$ cat src/rtl/porta_pkg.sv
// ---------------------------------------------------------------------------
// porta_pkg
// Shared definitions for the porta input debounce slice.
//   NUM_CH           : number of debounced board inputs (a, b, c, sel)
//   ch_idx_e         : index of each channel inside the packed channel vectors
//   DEBOUNCE_DEFAULT : default number of stable cycles before an output moves
//   cnt_width()      : width of a counter that must hold 0 .. depth-1
// ---------------------------------------------------------------------------
package porta_pkg;

    localparam int NUM_CH           = 4;
    localparam int DEBOUNCE_DEFAULT = 16;

    typedef enum int unsigned {
        CH_A   = 0,
        CH_B   = 1,
        CH_C   = 2,
        CH_SEL = 3
    } ch_idx_e;

    // $clog2(1) is 0, so a depth of one still needs a one-bit counter.
    function automatic int cnt_width(input int depth);
        return (depth > 1) ? $clog2(depth) : 1;
    endfunction

endpackage

$ cat src/rtl/debounce_channel.sv
// ---------------------------------------------------------------------------
// debounce_channel
// One debounced input: a two-flop synchronizer followed by a stability
// counter.  The output level only follows the synchronized input after it has
// disagreed with the output for DEBOUNCE_CYCLES consecutive edges.
//   clk    : system clock, rising edge
//   rst_n  : synchronous active-low reset
//   raw    : asynchronous switch input
//   level  : registered debounced level
//   update : high during the cycle whose closing edge loads a new level
// ---------------------------------------------------------------------------
module debounce_channel
    import porta_pkg::*;
#(
    parameter int DEBOUNCE_CYCLES = DEBOUNCE_DEFAULT
) (
    input  logic clk,
    input  logic rst_n,
    input  logic raw,
    output logic level,
    output logic update
);

    localparam int CNT_W = cnt_width(DEBOUNCE_CYCLES);
    localparam logic [CNT_W-1:0] CNT_TERM = CNT_W'(DEBOUNCE_CYCLES - 1);

    logic             sync_1;
    logic             sync_2;
    logic [CNT_W-1:0] cnt;
    logic             differs;
    logic             at_term;

    // The counter only runs while the synchronized input disagrees with the
    // output; reaching the terminal count is the moment the output moves.
    assign differs = (sync_2 != level);
    assign at_term = (cnt == CNT_TERM);
    assign update  = differs && at_term;

    // Synchronizer, stability counter and output register.  Any agreement
    // between sync_2 and level throws away the partial count, which is what
    // rejects glitches and bounces shorter than the debounce window.
    always_ff @(posedge clk) begin
        if (!rst_n) begin
            sync_1 <= 1'b0;
            sync_2 <= 1'b0;
            cnt    <= '0;
            level  <= 1'b0;
        end else begin
            sync_1 <= raw;
            sync_2 <= sync_1;
            if (!differs) begin
                cnt <= '0;
            end else if (at_term) begin
                level <= sync_2;
                cnt   <= '0;
            end else begin
                cnt <= cnt + CNT_W'(1);
            end
        end
    end

endmodule

$ cat src/rtl/porta_input_debounce.sv
// ---------------------------------------------------------------------------
// porta_input_debounce
// Synchronizes and debounces the four raw board switches feeding porta_and.
//   DEBOUNCE_CYCLES        : stable cycles required before an output changes
//   clk                    : system clock, rising edge
//   rst_n                  : synchronous active-low reset
//   raw_a/raw_b/raw_c/raw_sel : asynchronous switch inputs
//   a/b/c/sel              : debounced levels
//   valid                  : post-reset settling complete, sticky until reset
//   changed                : one-cycle strobe after any debounced output moved
// ---------------------------------------------------------------------------
module porta_input_debounce
    import porta_pkg::*;
#(
    parameter int DEBOUNCE_CYCLES = DEBOUNCE_DEFAULT
) (
    input  logic clk,
    input  logic rst_n,
    input  logic raw_a,
    input  logic raw_b,
    input  logic raw_c,
    input  logic raw_sel,
    output logic a,
    output logic b,
    output logic c,
    output logic sel,
    output logic valid,
    output logic changed
);

    localparam int SETTLE_W = $clog2(DEBOUNCE_CYCLES + 2);
    localparam logic [SETTLE_W-1:0] SETTLE_DONE = SETTLE_W'(DEBOUNCE_CYCLES + 1);

    logic [NUM_CH-1:0]   raw_vec;
    logic [NUM_CH-1:0]   level_vec;
    logic [NUM_CH-1:0]   update_vec;
    logic [SETTLE_W-1:0] settle_cnt;

    assign raw_vec[CH_A]   = raw_a;
    assign raw_vec[CH_B]   = raw_b;
    assign raw_vec[CH_C]   = raw_c;
    assign raw_vec[CH_SEL] = raw_sel;

    assign a   = level_vec[CH_A];
    assign b   = level_vec[CH_B];
    assign c   = level_vec[CH_C];
    assign sel = level_vec[CH_SEL];

    // Every channel runs on its own counter so simultaneous changes settle
    // independently.
    for (genvar i = 0; i < NUM_CH; i++) begin : g_ch
        debounce_channel #(
            .DEBOUNCE_CYCLES(DEBOUNCE_CYCLES)
        ) u_ch (
            .clk    (clk),
            .rst_n  (rst_n),
            .raw    (raw_vec[i]),
            .level  (level_vec[i]),
            .update (update_vec[i])
        );
    end

    // Settle counter saturates at DEBOUNCE_CYCLES+1, so valid rises on the
    // following edge: the same edge at which a level held since reset first
    // reaches the outputs.  Because changed is built from the pre-edge valid,
    // that initial power-on transition never raises the strobe.
    always_ff @(posedge clk) begin
        if (!rst_n) begin
            settle_cnt <= '0;
            valid      <= 1'b0;
            changed    <= 1'b0;
        end else begin
            if (settle_cnt != SETTLE_DONE) begin
                settle_cnt <= settle_cnt + SETTLE_W'(1);
            end
            if (settle_cnt == SETTLE_DONE) begin
                valid <= 1'b1;
            end
            changed <= valid & (|update_vec);
        end
    end

endmodule

$ cat config.mk
export PLATFORM = ihp-sg13g2
export DESIGN_NAME = porta_input_debounce
export DESIGN_NICKNAME = d
export VERILOG_FILES = /design/src/rtl/porta_pkg.sv /design/src/rtl/debounce_channel.sv /design/src/rtl/porta_input_debounce.sv
export SDC_FILE = /design/constraint.sdc
export NUM_CORES = 1
export LEC_CHECK = 0
export BUFFER_PORTS_ARGS = -buffer_cell sg13g2_buf_4
export CAP_MARGIN = 20
export CORE_UTILIZATION = 40
export CTS_CLUSTER_SIZE = 8
export DETAILED_ROUTE_END_ITERATION = 12
export PLACE_DENSITY_LB_ADDON = 0.25
export SYNTH_ARGS = -nofsm -noshare
export SYNTH_HDL_FRONTEND = slang
export SYNTH_SLANG_ARGS = --single-unit
$ cat constraint.sdc
create_clock -name clk -period 0.8 [get_ports clk]
set_input_delay 0.2 -clock clk [delete_from_list [all_inputs] [get_ports clk]]
set_output_delay 0.2 -clock clk [all_outputs]
set_load 0.01 [all_outputs]
==> out/qor.txt, run 1 <==
CP arrival -> 560 ps
Worst-margin pin slew -> 179 ps
Seq cells post-synth -> 35
Initial DRC Count -> 35
NumNets Final -> 194
Logic gate share of total power -> 2.4%
Core area -> 0.00640 mm2
Vias in the first global route -> 980
Final design utilization -> 50.3%
Syn_area_per_cell -> 20.6 um2
Net switching power -> 468 uW
Initial antenna violation count -> 0
CTS sink cnt -> 35
Top post-synthesis cells by area -> dfrbpq_1, xor2_1, nor2_1
Remaining DRCs -> 0
Worst path bufs/invs -> 1
Yosys top cell area share -> 65.4%
Vias per std cell -> 4.91
RSZ-0062 raised after global routing -> false
Netlist cell types -> 17
Clk Latency, worst-skew pair -> 220 ps
Share of cells above drive strength 1 -> 11.0%
Pleak -> 0.212 uW
Final Wtd Congestion -> 0.484
Max-cap violation count -> 0
Seq pwr share -> 72.6%
CP max FO -> 3
CTS Buf Count -> 9
CTS tree -> done
Row count -> 21
Kind of cell adding the most delay to the critical path -> flip-flops
Post-Syn Area -> 0.00262 mm2
Detailed placement HPWL -> 2540 um
Initial Util -> 40.9%
# setup viols final -> 0
Max clock buf depth -> 2
Final Cycle Share -> 94.6%
Clock Skew -> 2.98 ps
Synth Instances -> 127
Total iterations of the first detailed-routing run -> 4
Metal2 WL -> 2020 um
Max incr delay on CP -> 220 ps
Tapcell count -> 0
# fillers -> 368
Vias post-DR -> 937
Hold Fails Final Rpt -> 0
Critical path type -> reg -> out
Register area share after synthesis -> 65.4%
Status -> finished, final reports clean
CP Launch Type -> register
Area grow syn2layout -> 22.9%
Period minus WS final -> 757 ps
Worst Hold Class -> in -> reg
Clk pwr share -> 25.0%
Wire length on Metal3 -> 1380 um
Req. time, crit path -> 600 ps
Fin Setup TNS -> 0 ps
IO buf count -> 11
YS warnings -> 1
Rel. slew slack -> 92.9%
Sw frac -> 14.0%
Antenna-violating nets left -> 0
I/O pins -> 12
FMAX -> 1320 MHz
Routed len/inst -> 17.9 um
Total track usage -> 4.01%
CTS H-tree depth -> 3
Worst vdd ir -> 6.70 mV
Maximum number of pins on one net before global-route repair -> 9
Clk slew on worst S/H paths -> 40 ps
Most frequent cells in the layout -> dfrbpq_1, tiehi, buf_4, nor2_1, xor2_1
GRT overflow -> 0
Pint -> 2870 uW
Pwr per Cell Area -> 1040 mW/mm2
Diode count -> 0
CP endpoint kind -> output port
Slowest-stage cell, CP -> dfrbpq_1
First-pass GRT wire length -> 5820 um
CTS Root Cell -> buf_4
Routed Metal4 length -> 31 um
Crit-path cells -> buf_4
Max Slew Vio Count -> 0
WL final -> 3430 um
Max-fanout violation count -> 0
Die H -> 116 um
Die footprint -> 0.0134 mm2
Post-synth top area cell -> dfrbpq_1
Die W -> 116 um
==> layout make-up <==
cell class                 instances  area (um2)  share of cell area [%]
clock inverter                     5        27.2                   0.846
clock buffer                       9         131                    4.06
sequential                        35        1710                    53.3
timing repair buffer              17         203                    6.31
inverter                           3        16.3                   0.507
multi-input combinational         87         873                    27.1
tie                               35         254                    7.89
==> power groups by stage <==
stage               logic (uW)  clock network [uW]  registers [uW]
CTS                       79.1                 868            2420
floorplan                 52.9                   0            2450
global placement          76.9                   0            2450
global route              93.0                 945            2420
finish                    80.7                 833            2420
detailed placement        78.6                   0            2450
==> through the flow <==
| stage | instances | instance area [um2] | power [uW] | hold slack, ps | setup slack, ps |
|---|---|---|---|---|---|
| 2_1_floorplan | 161 | 2870 | 2500 | 249 | 162 |
| 3_3_place_gp | 175 | 3050 | 2530 | 253 | 98.2 |
| 3_5_place_dp | 175 | 3050 | 2530 | 251 | 75.0 |
| 4_1_cts | 189 | 3200 | 3370 | 119 | 32.8 |
| 5_1_grt | 191 | 3220 | 3460 | 104 | 0.230 |
| 6_report | 191 | 3220 | 3340 | 129 | 42.9 |
==> logic make-up after synthesis <==
family / after synthesis / synth area share [%]
buffers and inverters: 4 / 0.970
flip-flops: 35 / 65.4
XOR/XNOR: 20 / 11.1
AO/OA/AOI/OAI: 9 / 3.25
other: 1 / 0.277
AND/OR/NAND/NOR: 58 / 19.0
==> layer usage <==
metal	GRT usage, %	part of all wire (%)	vias up
Metal5	0	0	-
Metal4	0	0.90	0
Metal3	5.54	40	10
Metal2	11.3	59	393
Metal1	-	-	534
==> Yosys cell counts, drive strengths merged <==
library cell and n:
a21oi 7, a22oi 2, and2 8, and3 1, and4 4, buf 1
dfrbpq 35, inv 3, nand2 14, nand2b 4, nand3 5, nand4 2
nor2 20, tiehi 1, xnor2 5, xor2 15
==> path summary, 6_finish.rpt <==
path                                           from                   to  slack (ps)  cells after the start
worst max register to register  g_ch[2].u_ch.cnt[0]   g_ch[2].u_ch.level          60                      4
worst min register to register  g_ch[1].u_ch.sync_1  g_ch[1].u_ch.sync_2         270                      1
worst max-delay path             g_ch[3].u_ch.level                  sel          40                      1
worst min-delay path                          raw_a  g_ch[0].u_ch.sync_1         130                      2
==> registers in the layout, indices dropped and copies added (netlist names) <==
| name | cells |
|---|---|
| changed | 1 |
| g_ch.u_ch.cnt | 16 |
| g_ch.u_ch.level | 4 |
| g_ch.u_ch.sync_1 | 4 |
| g_ch.u_ch.sync_2 | 4 |
| settle_cnt | 5 |
| valid | 1 |
==> what timing repair did <==
action | in CTS | in global routing
hold endpoints to repair | 0 | 0
setup buffers | 0 | 2
setup endpoints to repair | 0 | 2
resized for setup | 0 | 0
hold buffers | 0 | 0
No activity file was read; power rests on OpenSTA's default activity.
==> run 2: changes to the inputs <==
--- a/config.mk
+++ b/config.mk
@@ -13,4 +13,5 @@
 export PLACE_DENSITY_LB_ADDON = 0.25
 export SYNTH_ARGS = -nofsm -noshare
 export SYNTH_HDL_FRONTEND = slang
+export SYNTH_HIERARCHICAL = 1
 export SYNTH_SLANG_ARGS = --single-unit
==> run 2 against run 1 <==
Compared with the run above: clock power increased by 2.4%; fmax down 1.2%; area after synthesis grew 2.6%; flip-flop and latch count did not move; routed wire length is 11% higher; highest routed layer is now Metal3; cell count is 6.8% higher; utilization increased by 1.8 points.
==> out/qor.txt, run 2 <==
Share of cells above drive strength 1 -> 19.1% (+8.1 points)
Simple-gate share of the synthesized area -> 21.7% (+2.7 points)
Die H -> 117 um (+0.91%)
Req. time, crit path -> 900 ps (+300 ps)
Most frequent cell after synthesis -> dfrbpq_1
Routed len/inst -> 18.6 um (+3.8%)
Slowest-stage cell, CP -> dfrbpq_1
I/O pins -> 12 (unchanged)
Most common cell after layout, fill and taps aside -> tiehi
Diode count -> 0 (unchanged)
CTS tree -> done
Max layer used -> Metal3
Period minus WS final -> 766 ps (+9.08 ps)
Compound-Gate Fraction of Synth Area -> 2.36% (-0.89 points)
Register with the most flip-flops -> g_ch.u_ch/cnt
GRT overflow -> 0 (unchanged)
Top post-synthesis cells by area -> dfrbpq_1, nor2_1, xor2_1
Most frequent cells in the layout -> tiehi, dfrbpq_1, nor2_1, buf_4
Clk slew on worst S/H paths -> 40 ps (about the same)
Worst path bufs/invs -> 0 (-1)
Worst-margin pin slew -> 162 ps (-16.5 ps)
Crit-path cells -> nand4_1 > nor2_1 > nor4_2 > nor2_1
Largest family of logic cells by synthesized area -> simple AND/OR/NAND/NOR gates
FMAX -> 1310 MHz (-1.2%)
Total iterations of the first detailed-routing run -> 4 (unchanged)
Post-Syn Area -> 0.00269 mm2 (+2.6%)
Final WS setup -> 33.9 ps (-9.08 ps)
Multiplexer area fraction after synthesis -> 0% (unchanged)
Vias per std cell -> 4.88 (-0.48%)
Worst r2r path cells -> 4 (unchanged)
Hold_buf cts -> 0 (unchanged)
CTS Buf Count -> 9 (unchanged)
WHS -> 125 ps (-3.70 ps)
CTS H-tree depth -> 3 (unchanged)
Tapcell count -> 0 (unchanged)
Die W -> 117 um (+0.91%)
Metal2 WL -> 2280 um (+13%)
Max clock buf depth -> 2 (unchanged)
Vias post-DR -> 996 (+6.3%)
Final Cycle Share -> 95.8% (+1.1 points)
Synth Flop Type -> dfrbpq_1
Critical path type -> reg -> reg
WL final -> 3800 um (+11%)
Post-synthesis xor/xnor area fraction -> 10.3% (-0.82 points)
Detailed placement HPWL -> 2720 um (+7.4%)
Row count -> 21 (unchanged)
# setup viols final -> 0 (unchanged)
CP arrival -> 870 ps (+310 ps)
Syn_area_per_cell -> 20.1 um2 (-2.7%)
Seq cells post-synth -> 35 (unchanged)
Worst vdd ir -> 24.6 mV (+270%)
CTS Root Cell -> buf_4
Core area -> 0.00648 mm2 (+1.2%)
Initial DRC Count -> 40 (+14%)
Pwr per Cell Area -> 997 mW/mm2 (-3.8%)
First-pass GRT wire length -> 6130 um (+5.3%)
Worst hold stages -> 2 (unchanged)
CP endpoint kind -> register
YS warnings -> 7 (+6)
Synth Instances -> 134 (+5.5%)
NumNets Final -> 207 (+6.7%)
Maximum number of pins on one net before global-route repair -> 9 (unchanged)
CTS sink cnt -> 35 (unchanged)
Max reg flops -> 16 (unchanged)
Post-synth top area cell -> dfrbpq_1
Register area share after synthesis -> 63.8% (-1.7 points)
Fin Setup TNS -> 0 ps (unchanged)
Die footprint -> 0.0137 mm2 (+1.8%)
Initial Util -> 41.5% (+0.58 points)
Max-cap violation count -> 0 (unchanged)
Routed Metal4 length -> 0 um (-100%)
Initial antenna violation count -> 0 (unchanged)
Status -> finished, final reports clean
Vias in the first global route -> 1024 (+4.5%)
RSZ-0062 raised after global routing -> true
Cell mode on critical path -> nor2_1
Max Slew Vio Count -> 0 (unchanged)
Area grow syn2layout -> 25.5%
Kind of cell adding the most delay to the critical path -> simple AND/OR/NAND/NOR gates
Yosys top cell area share -> 63.8% (-1.7 points)
Pre-CTS setup slack -> 57.6 ps (-17.3 ps)
Wire length on Metal3 -> 1520 um (+10%)
Max-fanout violation count -> 0 (unchanged)
Rel. slew slack -> 93.5% (+0.66 points)
Largest registers -> g_ch.u_ch/cnt: 16 flops, settle_cnt: 5 flops
CP Launch Type -> register
Netlist cell types -> 17 (unchanged)
Hold Fails Final Rpt -> 0 (unchanged)
Remaining DRCs -> 0 (unchanged)
Clock Skew -> 5.23 ps (+2.25 ps)
Final Wtd Congestion -> 0.466 (-3.7%)
Clk Latency, worst-skew pair -> 230 ps (about the same)
Worst Hold Class -> in -> reg
CP max FO -> 3 (unchanged)
Critical path depth -> 4 (+3)
Max incr delay on CP -> 210 ps (about the same)
Antenna-violating nets left -> 0 (unchanged)
Synth cell count leaders -> dfrbpq_1, nor2_1, nand2_1
IO buf count -> 11 (unchanged)
Pleak -> 0.206 uW (-2.5%)
Total track usage -> 4.23% (+0.22 points)
run 2: cell count changes after synthesis, sizes merged, moves of 3 or more:
cell	change
a21oi	-6
and4	-4
nand2	-3
nand3	+4
nand4	+3
nor2	+4
o21ai	+6
tiehi	+4
xnor2	+4
xor2	-5
run 2: layout make-up:
type,instances,area (um2)
clock buffer,9,131
clock inverter,5,27.2
fill,377,3100
inverter,2,16.3
multi-input combinational,92,936
sequential,35,1730
tie,35,254
timing repair buffer,26,281
run 2: metrics by stage:
stage	utilization [%]	cell area, um2	instances	power (uW)
3_3_place_gp	48.5	3140	184	2530
2_1_floorplan	-	2910	164	2490
4_1_cts	51.0	3300	198	3390
6_report	52.1	3370	204	3360
3_5_place_dp	48.5	3140	184	2530
5_1_grt	52.1	3370	204	3480
run 2: power breakdown:
part	switching, uW	internal [uW]	total [uW]
Clock	422	430	853
Sequential	18.1	2400	2420
Combinational	49.2	40.8	90.0
Total	490	2870	3360
run 2: path summary, 6_finish.rpt:
check                        end  slack (ps)           startpoint
max                      changed          30  g_ch[3].u_ch/cnt[2]
min          g_ch[1].u_ch/sync_1         130                raw_b
max reg2reg              changed          30  g_ch[3].u_ch/cnt[2]
min reg2reg  g_ch[2].u_ch/sync_2         260  g_ch[2].u_ch/sync_1
run 2: worst reg2reg max path, stage by stage, from the launching register on:
cell and delay [ps]:
dfrbpq_1 210, nand4_1 160, nor2_1 130, nor4_2 70, nor2_1 70
run 2: logic make-up after synthesis:
logic type             after synthesis
buffers and inverters                2
XOR/XNOR                            19
other                                5
AO/OA/AOI/OAI                        7
flip-flops                          35
AND/OR/NAND/NOR                     66
run 2: timing repair:
item | CTS | global route
endpoints found under the setup margin | 1 | 6
resized for setup | 1 | 11
pin swaps | 0 | 9
setup buffers | 0 | 6
run 2: routing by layer:
layer / vias up / GRT usage [%]
Metal1: 566 / -
Metal2: 430 / 11.5
Metal3: 0 / 5.96
Metal4: 0 / 0.174
Metal5: - / 0
==> run 3: changes to the inputs <==
--- a/config.mk
+++ b/config.mk
@@ -10,7 +10,9 @@
 export CORE_UTILIZATION = 40
 export CTS_CLUSTER_SIZE = 8
 export DETAILED_ROUTE_END_ITERATION = 12
+export GPL_TIMING_DRIVEN = 0
 export PLACE_DENSITY_LB_ADDON = 0.25
+export SKIP_CTS_REPAIR_TIMING = 1
 export SYNTH_ARGS = -nofsm -noshare
 export SYNTH_HDL_FRONTEND = slang
 export SYNTH_HIERARCHICAL = 1
==> constraint.sdc (replaced) <==
create_clock -name clk -period 0.9 [get_ports clk]
set_input_delay 0.225 -clock clk [delete_from_list [all_inputs] [get_ports clk]]
set_output_delay 0.225 -clock clk [all_outputs]
set_load 0.01 [all_outputs]
==> run 3 against run 2 <==
Compared with the run above: cell count decreased by 5.4%; clock skew decreased by 2.3 ps; die area unchanged; sequential share of layout area up 1.4 points; register-to-register slack improved by 90 ps; critical endpoint is now g_ch[2].u_ch/level.
==> out/qor.txt, run 3 (synthesized netlist as in run 2, its figures left out) <==
Status -> finished, final reports clean
CTS tree -> done
CP Launch Type -> primary input
Remaining DRCs -> 0 (unchanged)
CP arrival -> 880 ps (about the same)
Worst r2r path cells -> 4 (unchanged)
FMAX -> 1260 MHz
Final Wtd Congestion -> 0.466 (about the same)
Metal2 WL -> 1900 um (-17%)
Share of cells above drive strength 1 -> 13.5% (-5.6 points)
Tapcell count -> 0 (unchanged)
Multi-input logic area -> 922 um2 (-1.6%)
Core area -> 0.00648 mm2 (unchanged)
Initial DRC Count -> 25 (-38%)
CP max FO -> 8 (+5)
Period minus WS final -> 792 ps
I/O pins -> 12 (unchanged)
Maximum number of pins on one net before global-route repair -> 9 (unchanged)
Cell mode on critical path -> buf_1
# setup viols final -> 0 (unchanged)
Wire length on Metal3 -> 1340 um (-11%)
Hold Fails Final Rpt -> 0 (unchanged)
Final WS setup -> 108 ps (+74.2 ps)
Max-fanout violation count -> 0 (unchanged)
Die footprint -> 0.0137 mm2 (unchanged)
Worst hold stages -> 2 (unchanged)
Total track usage -> 3.91% (-0.32 points)
Slowest-stage cell, CP -> buf_1
Crit-path cells -> buf_4 > buf_1 > buf_1 > buf_2 > nand2_1 > o21ai_1
Row count -> 21 (unchanged)
First-pass GRT wire length -> 5670 um (-7.5%)
Max-cap violation count -> 0 (unchanged)
Finished Layout Cells -> 193 (-5.4%)
Vias per std cell -> 4.75 (-2.7%)
GRT overflow -> 0 (unchanged)
# fillers -> 373 (-1.1%)
Antenna-violating nets left -> 0 (unchanged)
Rel. slew slack -> 92.1% (-1.5 points)
Worst vdd ir -> 10.0 mV (-59%)
Total iterations of the first detailed-routing run -> 4 (unchanged)
Placed cell count -> 179 (-2.7%)
Max Slew Vio Count -> 0 (unchanged)
Area grow syn2layout -> 21.1%
Routed len/inst -> 17.0 um (-8.9%)
Initial Util -> 41.5% (unchanged)
Register area -> 0.00171 mm2 (-0.84%)
Worst-margin pin slew -> 199 ps (+37.0 ps)
NumNets Final -> 196 (-5.3%)
Req. time, crit path -> 990 ps (+90 ps)
Detailed placement HPWL -> 2440 um (-11%)
Final Cycle Share -> 88.0%
WL final -> 3270 um (-14%)
Pwr per Cell Area -> 913 mW/mm2 (-8.4%)
Largest registers -> g_ch.u_ch/cnt: 16 flops, settle_cnt: 5 flops
Initial antenna violation count -> 0 (unchanged)
Routed Metal4 length -> 29 um (+29 um)
Diode count -> 0 (unchanged)
Fin Setup TNS -> 0 ps (unchanged)
Register with the most flip-flops -> g_ch.u_ch/cnt
IO buf count -> 11 (unchanged)
Fin area -> 0.00326 mm2 (-3.5%)
Max reg flops -> 16 (unchanged)
CTS sink cnt -> 35 (unchanged)
Clk Latency, worst-skew pair -> 220 ps (about the same)
Max clock buf depth -> 2 (unchanged)
Max incr delay on CP -> 170 ps (-40 ps)
Die W -> 117 um (unchanged)
RSZ-0062 raised after global routing -> false
CTS Buf Count -> 9 (unchanged)
CP endpoint kind -> register
Vias in the first global route -> 982 (-4.1%)
Clk slew on worst S/H paths -> 40 ps (about the same)
Placed cell area -> 0.00310 mm2 (-1.4%)
CTS Root Cell -> buf_4
CTS H-tree depth -> 3 (unchanged)
Vias post-DR -> 917 (-7.9%)
Die H -> 117 um (unchanged)
Worst Hold Class -> in -> reg
Most frequent cells in the layout -> dfrbpq_1, tiehi, nor2_1, buf_4, nand2_1
Pre-CTS setup slack -> -224 ps (-282 ps)
Clock Skew -> 2.94 ps (-2.29 ps)
Critical path type -> in -> reg
Pleak -> 0.214 uW (+3.6%)
run 3: cell count changes in the layout (fill, tap and decap cells not counted):
cell,delta
buf_1,-8
buf_2,-2
buf_4,-1
dfrbpq_1,+8
dfrbpq_2,-8
nor2_1,+1
nor2_2,-1
nor4_1,+1
nor4_2,-1
run 3: where the power goes:
group,switching (uW),internal [uW]
Clock,365,382
Combinational,39.7,33.6
Sequential,17.1,2130
run 3: path summary, 6_finish.rpt:
| path | start | end | slack [ps] |
|---|---|---|---|
| max | rst_n | g_ch[2].u_ch/level | 110 |
| min | raw_b | g_ch[1].u_ch/sync_1 | 150 |
| max reg2reg | g_ch[1].u_ch/cnt[1] | changed | 120 |
| min reg2reg | g_ch[2].u_ch/sync_1 | g_ch[2].u_ch/sync_2 | 260 |
run 3: layout make-up:
| type | count | area share [%] |
|---|---|---|
| timing repair buffer | 15 | 5.85 |
| tie | 35 | 7.80 |
| sequential | 35 | 52.7 |
| inverter | 2 | 0.502 |
| multi-input combinational | 92 | 28.3 |
| clock inverter | 5 | 0.836 |
| clock buffer | 9 | 4.01 |
run 3: per-layer routing:
| metal | track usage [%] | part of all wire [%] | up-vias |
|---|---|---|---|
| Metal1 | - | - | 545 |
| Metal2 | 10.4 | 58 | 364 |
| Metal3 | 5.85 | 41 | 8 |
| Metal4 | 0 | 0.89 | 0 |
| Metal5 | 0 | 0 | - |
run 3: worst max-delay path: cells and delay by family:
kind            cells  cell delay (ps)
compound gates      1               80
buf+inv             4              500
simple gates        1               80
run 3: per-stage QoR:
| stage | hold slack [ps] | power (uW) | utilization [%] |
|---|---|---|---|
| after floorplan | 249 | 2220 | - |
| after global placement | 250 | 2240 | 47.3 |
| after detailed placement | 251 | 2250 | 47.8 |
| after CTS | 137 | 3000 | 50.2 |
| after global routing | 120 | 3080 | 50.3 |
| final | 150 | 2970 | 50.3 |
